$ cat src/rtl/game_pkg.sv
// game_pkg: shared game constants and the frame sequencer state type
package game_pkg;
   localparam int PIXEL_X_W       = 10;
   localparam int PIXEL_Y_W       = 10;
   localparam int DIR_W           = 2;
   localparam int N_CH_DEF        = 4;
   localparam int TIMEOUT_CYC_DEF = 1024;
   localparam int MAX_ROUNDS_DEF  = 8;
   typedef enum logic [1:0] {IDLE, NEXT, REQ, DONE} seq_state_t;
endpackage

$ cat src/rtl/chan_pick.sv
// chan_pick: lowest set bit of mask at or above start; start past the top finds nothing
module chan_pick #(
   parameter int N  = 4,
   parameter int CW = 2,
   parameter int SW = 3
) (
   input  logic [N-1:0]  mask,
   input  logic [SW-1:0] start,
   output logic          found,
   output logic [CW-1:0] idx
);
   always_comb begin
      found = 1'b0;
      idx   = '0;
      for (int i = N - 1; i >= 0; i--)
         if (mask[i] && i >= int'(start)) begin
            found = 1'b1;
            idx   = CW'(i);
         end
   end
endmodule

$ cat src/rtl/frame_req_sequencer.sv
// frame_req_sequencer: per-frame req/ack scheduler walking enabled object channels in index order
// with per-request timeout and per-channel round limit
module frame_req_sequencer
   import game_pkg::*;
#(
   parameter int  N_CH        = N_CH_DEF,
   parameter int  TIMEOUT_CYC = TIMEOUT_CYC_DEF,
   parameter int  MAX_ROUNDS  = MAX_ROUNDS_DEF,
   localparam int CH_W        = (N_CH > 1) ? $clog2(N_CH) : 1
) (
   input  logic            clk,
   input  logic            rst_n,
   input  logic            i_cal_frame,
   input  logic            i_game_start,
   input  logic [N_CH-1:0] i_ch_enable,
   output logic [N_CH-1:0] o_req,
   input  logic [N_CH-1:0] i_ack,
   input  logic [N_CH-1:0] i_frame_term,
   output logic            o_busy,
   output logic [CH_W-1:0] o_active_ch,
   output logic            o_frame_done,
   output logic [N_CH-1:0] o_timeout_mask,
   output logic [N_CH-1:0] o_overrun_mask,
   output logic            o_missed_frame,
   output logic [15:0]     o_frame_cnt
);
   localparam int SW = $clog2(N_CH + 1);
   localparam int TW = $clog2(TIMEOUT_CYC + 1);
   localparam int RW = $clog2(MAX_ROUNDS + 1);

   seq_state_t      state, state_n;
   logic [N_CH-1:0] en;
   logic [SW-1:0]   start;
   logic [TW-1:0]   tcnt;
   logic [RW-1:0]   round_cnt, round_inc;
   logic [CH_W-1:0] pick_idx;
   logic            found, ack_hit, term, tmo, ovr, adv;

   chan_pick #(.N(N_CH), .CW(CH_W), .SW(SW)) u_pick (
      .mask (en),
      .start(start),
      .found(found),
      .idx  (pick_idx)
   );

   // adv: the current channel is finished for this frame, move the start index past it
   always_comb begin
      ack_hit        = (state == REQ) && i_ack[o_active_ch];
      term           = i_frame_term[o_active_ch];
      tmo            = (state == REQ) && (tcnt == TW'(TIMEOUT_CYC - 1));
      round_inc      = round_cnt + RW'(1);
      ovr            = ack_hit && !term && (round_inc == RW'(MAX_ROUNDS));
      adv            = ack_hit ? (term || ovr) : tmo;
      state_n        = i_game_start     ? IDLE :
                       (state == IDLE)  ? (i_cal_frame ? NEXT : IDLE) :
                       (state == NEXT)  ? (found ? REQ : DONE) :
                       (state == REQ)   ? ((ack_hit || tmo) ? NEXT : REQ) : IDLE;
      o_req          = (state == REQ) ? (N_CH'(1'b1) << o_active_ch) : '0;
      o_busy         = state != IDLE;
      o_frame_done   = state == DONE;
      o_missed_frame = i_cal_frame && (state != IDLE);
   end

   always_ff @(posedge clk or negedge rst_n)
      if (!rst_n) begin
         state          <= IDLE;
         en             <= '0;
         start          <= '0;
         tcnt           <= '0;
         round_cnt      <= '0;
         o_active_ch    <= '0;
         o_timeout_mask <= '0;
         o_overrun_mask <= '0;
         o_frame_cnt    <= '0;
      end else begin
         state <= state_n;
         if (i_game_start) begin
            o_timeout_mask <= '0;
            o_overrun_mask <= '0;
            round_cnt      <= '0;
            tcnt           <= '0;
         end else begin
            if (state == IDLE && i_cal_frame) begin
               en             <= i_ch_enable;
               start          <= '0;
               round_cnt      <= '0;
               o_timeout_mask <= '0;
               o_overrun_mask <= '0;
            end
            if (state == NEXT) begin
               tcnt <= '0;
               if (found) o_active_ch <= pick_idx;
            end
            if (state == REQ) begin
               tcnt      <= tcnt + TW'(1);
               round_cnt <= adv ? '0 : ack_hit ? round_inc : round_cnt;
               if (adv) start <= SW'(o_active_ch) + SW'(1);
               if (tmo && !ack_hit) o_timeout_mask[o_active_ch] <= 1'b1;
               if (ovr) o_overrun_mask[o_active_ch] <= 1'b1;
            end
            if (state == DONE) o_frame_cnt <= o_frame_cnt + 16'd1;
         end
      end
endmodule

$ cat config.mk
export PLATFORM = asap7
export DESIGN_NAME = frame_req_sequencer
export DESIGN_NICKNAME = d
export VERILOG_FILES = /design/src/rtl/game_pkg.sv /design/src/rtl/chan_pick.sv /design/src/rtl/frame_req_sequencer.sv
export SDC_FILE = /design/constraint.sdc
export NUM_CORES = 1
export LEC_CHECK = 0
export BUFFER_PORTS_ARGS = -buffer_cell BUFx2_ASAP7_75t_R
export CAP_MARGIN = 20
export CORE_ASPECT_RATIO = 2
export CORE_UTILIZATION = 55
export CORNER = TC
export DETAILED_ROUTE_END_ITERATION = 16
export PLACE_DENSITY = 0.89
export REMOVE_ABC_BUFFERS = 1
export SYNTH_ARGS = -nofsm -noshare
export SYNTH_HDL_FRONTEND = slang
export SYNTH_HIERARCHICAL = 1
export SYNTH_MINIMUM_KEEP_SIZE = 0
export SYNTH_SLANG_ARGS = --single-unit
$ cat constraint.sdc
# times in ps, capacitances in fF
create_clock -name clk -period 1040 [get_ports clk]
set_input_delay 0 -clock clk [delete_from_list [all_inputs] [get_ports clk]]
set_output_delay 0 -clock clk [all_outputs]
set_load 1 [all_outputs]
==> Word level (Yosys, flattened, before mapping) <==
Index checks and enable logic that the tools add are counted.
{ "classes": {"n_addsub": 4, "magnitude_cmp": 6, "n_eq_ne": 6, "shift": 1, "muxes": 44, "n_bitwise": 3, "n_reduce_logical": 24} }
{ "ops": {"columns": ["cell", "count"], "rows": [
  ["2-to-1 mux 4 bit", 16],
  ["2-to-1 mux 11 bit", 3],
  ["2-to-1 mux 2 bit", 9],
  ["adder 16 x 1 -> 16 bit (second input constant)", 1],
  ["logical AND 1 bit", 12],
  ["adder 11 x 1 -> 11 bit (second input constant)", 1],
  ["equality test 11 x 10 -> 1 bit (second input constant)", 1],
  ["2-to-1 mux 1 bit", 10],
  ["2-to-1 mux 3 bit", 3],
  ["OR 4 bit", 2],
  ["greater-or-equal comparator 1 x 3 -> 1 bit (first input constant)", 2],
  ["greater-or-equal comparator 2 x 3 -> 1 bit (first input constant)", 2],
  ["AND reduction 2 bit", 3],
  ["nonzero test 3 bit", 2],
  ["adder 4 x 1 -> 4 bit (second input constant)", 1],
  ["binary-select mux 1 bit (select 2 bit)", 2],
  ["equality test 2 bit (second input constant)", 2],
  ["equality test 4 bit (second input constant)", 1],
  ["inequality test 4 bit (second input constant)", 1],
  ["<< shifter 1 x 2 -> 4 bit (first input constant)", 1],
  ["adder 2 x 1 -> 3 bit (second input constant)", 1],
  ["less-than comparator 2 x 3 -> 1 bit (second input constant)", 1],
  ["AND reduction 3 bit", 1],
  ["demux 1 bit (select 2 bit)", 1],
  ["other kinds (7)", 9]
]} }
{ "word_totals": {"register_bits": 50, "inputBits": 16, "out_inout_bits": 33, "elab_cells": 97} }

==> Depth between registers and ports, before layout <==
Gate-level depths: netlist of the first run.
{ "logic_depth": {"depth_word": 10, "mapped_depth": 8} }

==> Cells and area by module <==
The synthesis of the first run kept the hierarchy.
{ "modules_own_cells": {"columns": ["module", "instances", "cells_each", "area_each_um2", "seq_area_each_um2"], "rows": [
  ["frame_req_sequencer", 1, 284, 39.526, 18.954],
  ["chan_pick", 1, 15, 1.400, 0.000]
]} }

==> Worst setup path after synthesis of the first run <==
Ideal clock, no wire load.
{ "synth_path": {"path_type": "register to register", "start": "register state[0]", "end": "register o_frame_cnt[15]", "setup_ps": 24.6, "t_arrival_ps": 343.2, "slack_ps": 672.2, "path_stages_with_launch": 8, "path_buffers": 1, "synth_period_minus_slack_ps": 367.8, "path_cell_list": "DFFASRHQNx1 -> BUFx2 -> OR5x1 -> OR4x1 -> OR3x1 -> OR4x1 -> OR4x1 -> XNOR2x1"} }
{ "synth_via": {"elab_chain_cells": 2} }
{ "synth_rtl": {"columns": ["item", "line", "source"], "rows": [
  ["start: declaration", "frame_req_sequencer.sv:31", "seq_state_t state, state_n;"],
  ["start signal: assignment", "frame_req_sequencer.sv:76", "state <= state_n;"],
  ["equality test 2 bit", "frame_req_sequencer.sv:101", "if (state == DONE) o_frame_cnt <= o_frame_cnt + 16'd1;"],
  ["AND reduction 2 bit (no line)", null, null],
  ["end signal: assignment", "frame_req_sequencer.sv:101", null],
  ["end: declaration", "frame_req_sequencer.sv:25", "output logic [15:0] o_frame_cnt"]
]} }
No other way between the ends.
A chain may end at the register's enable or synchronous reset.

==> Worst setup path after layout of the first run <==
Same ends and word-level chain as after synthesis.

==> results of run 1 <==
[area by class of cell]
type,count,share of cell area (%)
inverters,56,4.85
repair buffers,67,9.67
well taps,88,5.08
multi-input cells,182,37.1
tie cells,50,4.33
clock inverters,2,0.317
clock buffers,6,1.15
flip-flops and latches,50,37.5
[stage by stage]
stage | std cells | hold WS, ps | worst slack [ps] | utilization (%) | instance area [sq um]
final | 501 | 1.84 | 650 | 70.3 | 50.5
after global routing | 501 | 0.809 | 641 | 70.3 | 50.5
after CTS | 501 | 0.748 | 649 | 70.3 | 50.5
after detailed placement | 474 | 24.8 | 649 | 67.3 | 48.4
after global placement | 474 | 24.8 | 656 | 67.3 | 48.4
after floorplan | 338 | -21.2 | 664 | - | 42.3
[power by group through the flow]
stage                     sequential, uW  combinational [uW]  clock [uW]
after floorplan                     59.2                49.5           0
after global placement              60.9                61.8           0
after detailed placement            61.0                62.7           0
after CTS                           59.6                65.3        29.0
after global routing                60.4                69.2        30.5
final                               59.7                65.7        28.7
[state kept, by name (all words and copies together), names as in the netlist]
| name | count |
|---|---|
| o_active_ch | 2 |
| round_cnt | 4 |
| tcnt | 11 |
| en | 4 |
| o_overrun_mask | 4 |
| o_frame_cnt | 16 |
| o_timeout_mask | 4 |
| state | 2 |
| start | 3 |
[worst min-delay path, stage by stage]
cell,delay [ps]
BUFx2_ASAP7_75t_R,13
BUFx2_ASAP7_75t_R,25
NOR2x1_ASAP7_75t_R,18
AO22x1_ASAP7_75t_R,22
[metal layers]
metal | track usage (%) | vias up | part of all wire (%)
M1 | - | 1162 | -
M2 | 17.0 | 1649 | 30
M3 | 22.2 | 194 | 58
M4 | 2.46 | 28 | 8.8
M5 | 2.91 | 0 | 2.7
M6 | 0 | 0 | 0
M7 | 0 | - | 0
[synth_stat cells]
library cell | number | area share [%]
AND2x2_ASAP7_75t_R | 23 | 4.9
AND3x1_ASAP7_75t_R | 13 | 2.8
AND4x1_ASAP7_75t_R | 4 | 1.0
AO21x1_ASAP7_75t_R | 20 | 4.3
AO221x1_ASAP7_75t_R | 1 | 0.36
AO22x1_ASAP7_75t_R | 3 | 0.96
AO22x2_ASAP7_75t_R | 1 | 0.36
AO32x1_ASAP7_75t_R | 7 | 2.0
AOI211x1_ASAP7_75t_R | 3 | 1.3
AOI21x1_ASAP7_75t_R | 5 | 1.4
AOI22x1_ASAP7_75t_R | 2 | 0.71
BUFx2_ASAP7_75t_R | 9 | 1.6
BUFx3_ASAP7_75t_R | 1 | 0.21
DFFASRHQNx1_ASAP7_75t_R | 50 | 46
INVx1_ASAP7_75t_R | 56 | 6.0
NAND2x1_ASAP7_75t_R | 9 | 1.9
NAND2x2_ASAP7_75t_R | 1 | 0.36
NOR2x1_ASAP7_75t_R | 15 | 3.2
OA211x2_ASAP7_75t_R | 6 | 1.7
OA21x2_ASAP7_75t_R | 12 | 3.0
OAI21x1_ASAP7_75t_R | 9 | 2.6
OAI22x1_ASAP7_75t_R | 2 | 0.71
OR2x2_ASAP7_75t_R | 11 | 2.4
OR3x1_ASAP7_75t_R | 15 | 3.2
OR4x1_ASAP7_75t_R | 7 | 1.7
OR5x1_ASAP7_75t_R | 2 | 0.57
TIEHIx1_ASAP7_75t_R | 1 | 0.11
XNOR2x1_ASAP7_75t_R | 2 | 0.86
XNOR2x2_ASAP7_75t_R | 9 | 3.5
[logic make-up after synthesis]
family	share of synthesized area (%)
AO/OA/AOI/OAI	19.3
XOR/XNOR	4.38
buffers and inverters	7.80
flip-flops	46.3
other	0.107
AND/OR/NAND/NOR	22.1
[final timing paths]
path	endpoint	cells past startpoint	start	slack (ps)
setup reg to reg	o_frame_cnt[15]	6	state[0]	650
max in group asynchronous	tcnt[2]	5	rst_n	926
min in group asynchronous	o_active_ch[0]	4	rst_n	13
hold / removal	start[1]	4	i_game_start	2
hold reg to reg	tcnt[8]	1	tcnt[8]	56
setup / recovery	o_frame_cnt[15]	6	state[0]	650
[timing repair]
action / in CTS / in global routing
hold buffers: 19 / 0
setup endpoints to repair: 0 / 0
resized for setup: 0 / 0
hold endpoints to repair: 61 / 0
==> results.md, run 1 <==
Status:
- The flow ran to the end, and the final reports show no timing, DRC or antenna violations.

Drt:
- The average via count per standard cell is 6.05.
- The detailed router placed 3033 vias in this run.
- Wire segments on M4 add up to 71 um in the final route.
- Summed over all layers, the routed wires come to 803 um.
- Detailed routing placed a total of 466 um of wire on M3.
- The remaining routing DRC violations is 0.
- The detail route stage leaves a number of antenna-violating nets equal to 0.
- The initial DRC count is 61.
- The wire length on M2 is 243 um.
- The first detailed-routing pass ran for 2 iterations.
- The final routed wire length divided by cell count is 1.60 um.

Synth:
- After synthesis, flip-flops and latches occupy 46.3% of the total area.
- The synthesized area per cell is 0.137 sq um.
- The total of flip-flops plus latches after synthesis is 50.
- The netlist area before placement is 40.9 sq um.
- The yosys synthesis warning count is 33.
- The distinct cell type count after synthesis is 29.
- The instance count of the mapped netlist is 299.

Place:
- The detailed placement HPWL is 631 um.
- Port buffering added 48 buffers.
- The final weighted congestion of routability-driven global placement is 0.508.

STA:
- The count of pins over their slew limit is 0.
- After routing, the total negative slack on setup checks comes to 0 ps.
- Dividing the final minimum period by the clock period gives 37.5%.
- The final hold violation count came to 0.
- The count of endpoints failing setup in the final report is 0.
- The fmax is 2.56 GHz.
- The relative slew slack is 45.1%.
- Subtracting the final worst setup slack from the clock period gives 390 ps.
- The transition at the pin with the smallest max-transition slack is 176 ps.
- The clock arrives with 4.36 ps of skew.
- Setup repair after global routing left no endpoint under its margin.

Layout:
- Leaving out fill and tap cells, the most frequent cell in the layout is BUFx2_ASAP7_75t_R.
- The number of filler cells placed in the layout is 376.
- The layout-stage area growth over the synthesis result is 23.4%.
- The combined flip-flop and latch cell area is 19.0 sq um.
- The share of final-layout standard cells stronger than drive strength 1 is 33.4%.
- Summing all multi-input logic gate instances after layout gives 18.7 sq um.
- 0 antenna diodes ended up in the layout.
- The final layout contains 428 nets.
- The library cells used most frequently in the layout, excluding fill and tap cells, are BUFx2_ASAP7_75t_R (68), INVx1_ASAP7_75t_R (56), DFFASRHQNx1_ASAP7_75t_R (50), TIEHIx1_ASAP7_75t_R (50), AND2x2_ASAP7_75t_R (23).

Power:
- The post-layout total power is 154 uW.
- Summed over all cells, the static leakage comes to 0.0333 uW.
- The power density relative to cell area is 3050 nW/um^2.
- In this run the power spent charging and discharging nets is 62.9 uW.
- The maximum ir drop on the vdd rail is 0.000867 V.
- The internal power component is 91.2 uW.
- The combinational share of power is 42.6%.
- The switching share of total power is 40.8%.
- In this run, flip-flops and latches consume 38.7% of the power.
- The part of the power in the clock network is 18.6%.

Die:
- Row generation in the floorplan step produced 44 rows.
- The area enclosed by the die boundary is 115 sq um.
- The die span in x is 8.10 um.
- The initial standard-cell utilization of the core is 57.0%.
- 49 I/O pins were placed.
- The floorplan step set the die height to 14.2 um.
- The core area is 71.9 sq um.

Clock tree:
- TritonCTS built the clock tree.
- Once the clock tree was built, the setup fixing pass inserted 0 buffers.
- No sink is reached through more buffers than the 2 on the longest clock path.
- The H-tree generated during clock tree synthesis spans 2 levels.
- The clock latency at the later pin of the worst-skew pair is 59 ps.
- Clock tree synthesis inserted a total of 5 buffers.
- The clock sink total is 50.
- After clock tree synthesis, the clock-pin slew on the worst setup and hold paths is 28 ps.
- In this run the clock root is driven by a BUFx4_ASAP7_75t_R.

Critical path:
- The signal arrival time at the worst endpoint is 432 ps.
- The largest single stage delay on the critical path is 93 ps.
- The kind of end point of the critical path is a flip-flop.
- Data on the critical path is required at its endpoint by 1082 ps.
- The combined buffer and inverter count along the critical path is 0.
- The type of the setup path with the least slack is flip-flop to flip-flop.
- Broken down by cell family, the worst path's largest delay share belongs to simple AND/OR/NAND/NOR gates.
- The most used cell along the critical path is OR4x1_ASAP7_75t_R.
- In this run the worst path has a maximum fanout of 10.
- Traced cell by cell, the critical path runs through OR5x1 > OR4x1 > OR3x1 > OR4x1 > OR4x1 > XNOR2x1.
- The type of origin of the critical path is a flip-flop.
- For this design, the slowest cell found on the critical path is DFFASRHQNx1_ASAP7_75t_R.

Global route:
- The via count of the first global-routing pass is 2989.
- The first global-routing pass estimated 1.37 mm of wire.
- Entering global routing, the biggest net connects 38 pins.
- After global routing the overflow that remains totals 0.
- The global-route usage over all layers is 9.25%.

Hold path:
- The class of the most critical hold timing path is input port to flip-flop.

Flow run:
- Max-cap violations in this run came to 0.
No activity file was read; power rests on OpenSTA's default activity.
==> inputs of run 2 (changes only) <==
Clock period 1040 ps to 400 ps, I/O delays scaled along.
==> results.md, run 2 (same netlist as run 1, synthesis figures left out) <==
Status:
- The run finished with clean final reports.

Clock tree:
- The clock-pin slew on the worst setup and hold paths is 29 ps.
- Once the clock tree was built, the setup fixing pass inserted 0 buffers.
- Gates resized during post-CTS repair numbered 0.
- Clock tree synthesis found a total of 50 sinks.
- The root buffer cell chosen for the clock tree is BUFx4_ASAP7_75t_R.
- The maximum clock insertion buffer count is 2.
- The clock reaches the later pin of the worst-skew pair after 59 ps.
- The number of clock buffers added by TritonCTS is 5.
- The H-tree was split into 2 levels.
- The TritonCTS clock tree is built.

Die:
- For this configuration, the core starts out at a cell density of 57.0%.
- The I/O pin count is 49.
- The floorplan step set the die height to 14.2 um.
- The core area is 71.9 sq um.
- The floorplan has 44 rows.
- The area enclosed by the die boundary is 115 sq um.
- The die span in x is 8.10 um.

Layout:
- The register containing the most flip-flops in the final layout is o_frame_cnt.
- At the end of the flow the core is filled with cells to 71.3%.
- The layout-stage area growth over the synthesis result is 25.2%.
- The number of antenna diodes in the final layout is 0.
- The number of flip-flops under the largest register name is 16.
- The largest registers in the layout are o_frame_cnt (16), tcnt (11).
- Leaving out fill and tap cells, the most frequent cell in the layout is BUFx2_ASAP7_75t_R.
- Of the cells placed in the final design, the portion with a size suffix greater than 1 is 34.5%.
- The number of filler cells placed in the layout is 368.
- The final-stage net count is 435.
- The top cell types in the final layout, fill and taps aside, are BUFx2_ASAP7_75t_R (70), INVx1_ASAP7_75t_R (56), DFFASRHQNx1_ASAP7_75t_R (50), TIEHIx1_ASAP7_75t_R (50), AND2x2_ASAP7_75t_R (23).

STA:
- The worst hold slack is 2.78 ps.
- The final hold violation count was 0.
- The final period demand of the worst path is 359 ps.
- Setup repair after global routing left no endpoint under its margin.
- Derived from the worst setup path, the maximum achievable clock frequency is 2.79 GHz.
- Headroom to the max-slew limit came out at 58.8%.
- The share of the clock period used by the worst path after layout is 89.7%.
- The count of pins over their slew limit is 0.
- Adding up every negative setup slack in the final design gives 0 ps.
- Between clock sinks in the finished design, the worst skew comes to 3.92 ps.
- The transition at the pin with the smallest max-transition slack is 132 ps.
- Setup violations remaining at the end of the flow were counted as 0.

Critical path:
- The worst setup path is of the flip-flop to flip-flop kind.
- The highest fanout seen on the critical path is 5.
- The type of origin of the critical path is a flip-flop.
- The signal arrival time at the worst endpoint is 403 ps.
- The worst setup path is captured at a flip-flop.
- At the worst endpoint, the required time is 444 ps.

Drt:
- The initial DRC count is 111.
- The average via count per standard cell is 5.92.
- The length of routed M3 wiring is 480 um.
- The first detailed-routing pass ran for 2 iterations.
- In the final routing, the length of wire on M2 measures 229 um.
- The M4 wire length is 73 um.
- The remaining routing DRC violations is 0.
- After detailed routing, the average wire length per cell comes to 1.59 um.
- The overall via count from detail_route is 3008.
- For this block, the routed nets add up to 806 um of wire.
- The count of antenna-violating nets left after detailed routing is 0.

Place:
- Buffers placed on the I/O ports in this run total 48.
- The detailed placement HPWL is 631 um.
- At the end of routability-driven placement, the weighted congestion stood at 0.523.

Global route:
- Summed over all layers, the global routing overflow is 0.
- Global routing used 9.18% of the available tracks.
- The via count of the first global-routing pass is 2982.
- The largest net degree at the start of global routing is 31.
- The first global-routing pass estimated 1.33 mm of wire.

Hold path:
- The min-delay analysis places its worst path in the category input port to flip-flop.

Power:
- The maximum ir drop on the vdd rail is 0.00242 V.
- For this design the ratio of total power to cell area is 8200 nW/um^2.
- In this run the static leakage power is 0.0344 uW.

Flow run:
- The max capacitance violation total is 0.
run 2: cell count changes in the layout (fill, tap and decap cells not counted), sizes merged:
cell  previous run  this run
BUF             73        80
run 2: report_power, final:
group,leakage [uW],total (uW),switching (uW),internal [uW]
clock network,0.00113,85.4,49.4,36.0
logic,0.0253,193,106,87.2
registers,0.00789,142,14.4,128
run 2: path summary, 6_finish.rpt:
| check | endpoint | slack (ps) | start | depth (start not counted) |
|---|---|---|---|---|
| max | o_frame_cnt[15] | 41 | o_frame_cnt[0] | 6 |
| min | start[2] | 3 | i_game_start | 4 |
| max reg2reg | o_frame_cnt[15] | 41 | o_frame_cnt[0] | 6 |
| min reg2reg | tcnt[8] | 57 | tcnt[8] | 1 |
| max in group asynchronous | tcnt[6] | 345 | rst_n | 5 |
| min in group asynchronous | o_frame_cnt[2] | 13 | rst_n | 5 |
run 2: critical path: stages (launching register included):
cell and delay [ps]:
DFFASRHQNx1_ASAP7_75t_R 68, OR5x1_ASAP7_75t_R 61, OR4x1_ASAP7_75t_R 51, OR3x1_ASAP7_75t_R 46, OR4x1_ASAP7_75t_R 54, OR4x1_ASAP7_75t_R 47
XNOR2x1_ASAP7_75t_R 15
run 2: area by class of cell:
class                           instances  area (sq um)  share of cell area [%]
Sequential cell                        50          19.0                    37.0
Timing Repair Buffer                   74          5.45                    10.6
Clock buffer                            6         0.714                    1.39
Clock inverter                          2         0.190                   0.370
Tie cell                               50          2.19                    4.27
Tap cell                               88          2.57                    5.01
Multi-Input combinational cell        182          18.7                    36.6
Inverter                               56          2.45                    4.78
run 2: stage by stage:
stage                     worst slack, ps  power, uW  cells  area, sq um
after global routing                 32.6        436    508         51.2
after CTS                            41.4        420    508         51.2
after detailed placement             38.3        330    478         48.7
after global placement               46.9        327    478         48.7
final                                41.1        420    508         51.2
after floorplan                      24.5        283    338         42.3
run 2: per-layer routing:
metal  global-route usage, %  share of wire (%)  vias up
M2                      15.6                 28     1618
M3                      22.8                 60      192
M6                         0                  0        0
M7                         0                  0        -
M5                      3.17                2.7        0
M4                      2.50                9.1       22
M1                         -                  -     1176
run 2: timing repair:
action	CTS	global route
hold endpoints to repair	61	0
hold buffers	22	0
setup endpoints to repair	0	0
==> inputs of run 3 (changes only) <==
Settings changed: MAX_ROUTING_LAYER set to M5, PLACE_DENSITY 0.89 to 0.79.
==> results.md, run 3 (same netlist as run 1, synthesis figures left out) <==
Status:
- The flow ran to the end, and the final reports show no timing, DRC or antenna violations.

Clock tree:
- The number of clock buffers added by TritonCTS is 5.
- The clock reaches the later pin of the worst-skew pair after 60 ps.
- The cell chosen for the clock root is BUFx4_ASAP7_75t_R.
- Once the clock tree was built, the setup fixing pass inserted 0 buffers.
- Clock-pin slew was measured on the worst setup and hold paths at 30 ps.
- The number of gates resized after cts is 0.
- The clock net in this run drives a total of 50 sinks.
- In this run, post-CTS hold repair placed 20 buffers.
- The maximum clock insertion buffer count is 2.
- The H-tree was split into 2 levels.
- The TritonCTS clock tree is built.

Drt:
- The overall via count from detail_route is 2995.
- The average via count per standard cell is 5.92.
- The remaining routing DRC violations is 0.
- After detailed routing, the average wire length per cell comes to 1.62 um.
- The initial DRC count is 43.
- The number of iterations in the first detailed-routing pass is 4.
- The count of nets left with antenna violations once routing finished came out at 0.
- The routed wire length is 819 um.

Flow run:
- The max capacitance violation total is 0.

STA:
- The count of pins over their slew limit was 0.
- The clock skew is 4.24 ps.
- The worst hold slack is 3.22 ps.
- The transition at the pin with the smallest max-transition slack is 141 ps.
- The relative slew slack is 55.9%.
- Setup violations remaining at the end of the flow were counted as 0.
- Subtracting the final worst setup slack from the clock period gives 367 ps.
- Setup repair after global routing left no endpoint under its margin.
- The final hold violation count is 0.
- Of the available clock period, the critical path in the final layout requires 91.8%.
- The worst path meets setup with 33.0 ps of slack.
- Derived from the worst setup path, the maximum achievable clock frequency is 2.72 GHz.
- The total negative slack is 0 ps.

Place:
- The final weighted congestion of routability-driven global placement is 0.585.
- The cell total after placement is 478.
- The detailed placement HPWL is 637 um.
- The worst slack after detailed placement is 34.1 ps.
- Input and output buffers added on the ports amount to 48.

Power:
- The power density relative to cell area is 8190 nW/um^2.
- The static leakage is 0.0342 uW.
- The maximum ir drop on the vdd rail is 0.00231 V.

Layout:
- The final-stage net count is 433.
- Leaving out fill and tap cells, the most frequent cells in the layout are BUFx2_ASAP7_75t_R (68), INVx1_ASAP7_75t_R (56), DFFASRHQNx1_ASAP7_75t_R (50), TIEHIx1_ASAP7_75t_R (50), AND2x2_ASAP7_75t_R (23).
- Leaving out fill and tap cells, the most frequent cell in the layout is BUFx2_ASAP7_75t_R.
- The largest registers in the layout are o_frame_cnt (16), tcnt (11).
- Excluding fillers, the count of instances in the completed layout stands at 506.
- The register with the most flip-flops in the layout has 16 of them.
- The repair_antennas step left the layout with diodes totalling 0.
- Relative to the synthesized area, the layout overhead comes to 24.9%.
- The register containing the most flip-flops in the final layout is o_frame_cnt.
- Cells with a size suffix above 1 make up 34.2% of the layout.

Critical path:
- In this run the register-to-register setup slack is 33 ps.
- The type of origin of the critical path is a flip-flop.
- The startpoint of the worst register-to-register path is o_frame_cnt[0].
- At the worst endpoint, the required time is 445 ps.
- The worst reg2reg path depth is 6.
- The delay of the slowest cell on the worst path is 68 ps.
- Walking the worst path, the cells encountered are OR5x1 > OR4x1 > OR3x1 > OR4x1 > OR4x1 > XNOR2x1.
- In this design, the critical path's most frequently occurring cell is OR4x1_ASAP7_75t_R.
- STA puts the critical path data arrival time at 412 ps.
- The kind of end point of the critical path is a flip-flop.
- Of all nets on the critical path, the largest fanout is 5.
- The cell at the slowest stage of the critical path is DFFASRHQNx1_ASAP7_75t_R.
- The worst setup path is of the flip-flop to flip-flop kind.
- The endpoint identified for the worst register-to-register timing path is o_frame_cnt[15].

Die:
- The floorplan has 44 rows.
- The floorplan step defined a core boundary enclosing 71.9 sq um.
- The height of the chip is 14.2 um.
- The floorplan step defined a die boundary enclosing 115 sq um.
- For this configuration, the core starts out at a cell density of 57.0%.
- The I/O pin count is 49.
- In this run the horizontal extent of the chip is 8.10 um.

Global route:
- The first global-routing pass estimated 1.32 mm of wire.
- The sum of overflow across all layers after global routing is 0.
- The global-route usage over all layers is 11.8%.
- Entering global routing, the biggest net connects 31 pins.
- The via count of the first global-routing pass was 2912.

Hold path:
- The hold path endpoint is start[0].
- The startpoint of the tightest hold check path is i_game_start.
- The path class of the tightest hold or removal check is input port to flip-flop.
- The worst hold path was traced through 4 stages.
[run 3: layer usage]
layer / track usage (%) / up-vias / routed length, um
M2: 16.9 / 1671 / 267
M7: - / - / 0
M4: 1.64 / 20 / 50
M6: - / 0 / 0
M3: 22.2 / 132 / 478
M5: 2.72 / 0 / 23
M1: - / 1172 / -
[run 3: critical path, delay by kind of cell, from the launching register on]
| family | cells | cell delay [ps] |
|---|---|---|
| XOR/XNOR | 1 | 14 |
| AND/OR/NAND/NOR | 5 | 267 |
| flip-flops | 1 | 68 |
[run 3: per-stage QoR]
stage               power (uW)  utilization (%)  cell area (sq um)
global route               435             71.1               51.1
global placement           327             67.8               48.7
CTS                        419             71.1               51.1
finish                     418             71.1               51.1
floorplan                  283                -               42.3
detailed placement         329             67.8               48.7
[run 3: how the worst max path moves through the flow]
stage	start	end	slack (ps)
2_1_floorplan	state[0]	o_frame_cnt[15]	24
3_3_place_gp	o_frame_cnt[0]	o_frame_cnt[15]	39
3_5_place_dp	o_frame_cnt[0]	o_frame_cnt[15]	34
4_1_cts	o_frame_cnt[0]	o_frame_cnt[15]	35
5_1_grt	o_frame_cnt[0]	o_frame_cnt[15]	27
6_report	o_frame_cnt[0]	o_frame_cnt[15]	33
[run 3: where the power goes]
part           switching (uW)  total (uW)  internal [uW]
Clock                    50.3        86.4           36.1
Combinational             103         190           86.7
Sequential               15.0         143            128
[run 3: layout make-up]
class / count / area, sq um
tie cells: 50 / 2.19
clock buffers: 6 / 0.714
clock inverters: 2 / 0.190
fillers: 376 / 20.7
multi-input cells: 182 / 18.7
flip-flops and latches: 50 / 19.0
repair buffers: 72 / 5.31
inverters: 56 / 2.45
well taps: 88 / 2.57
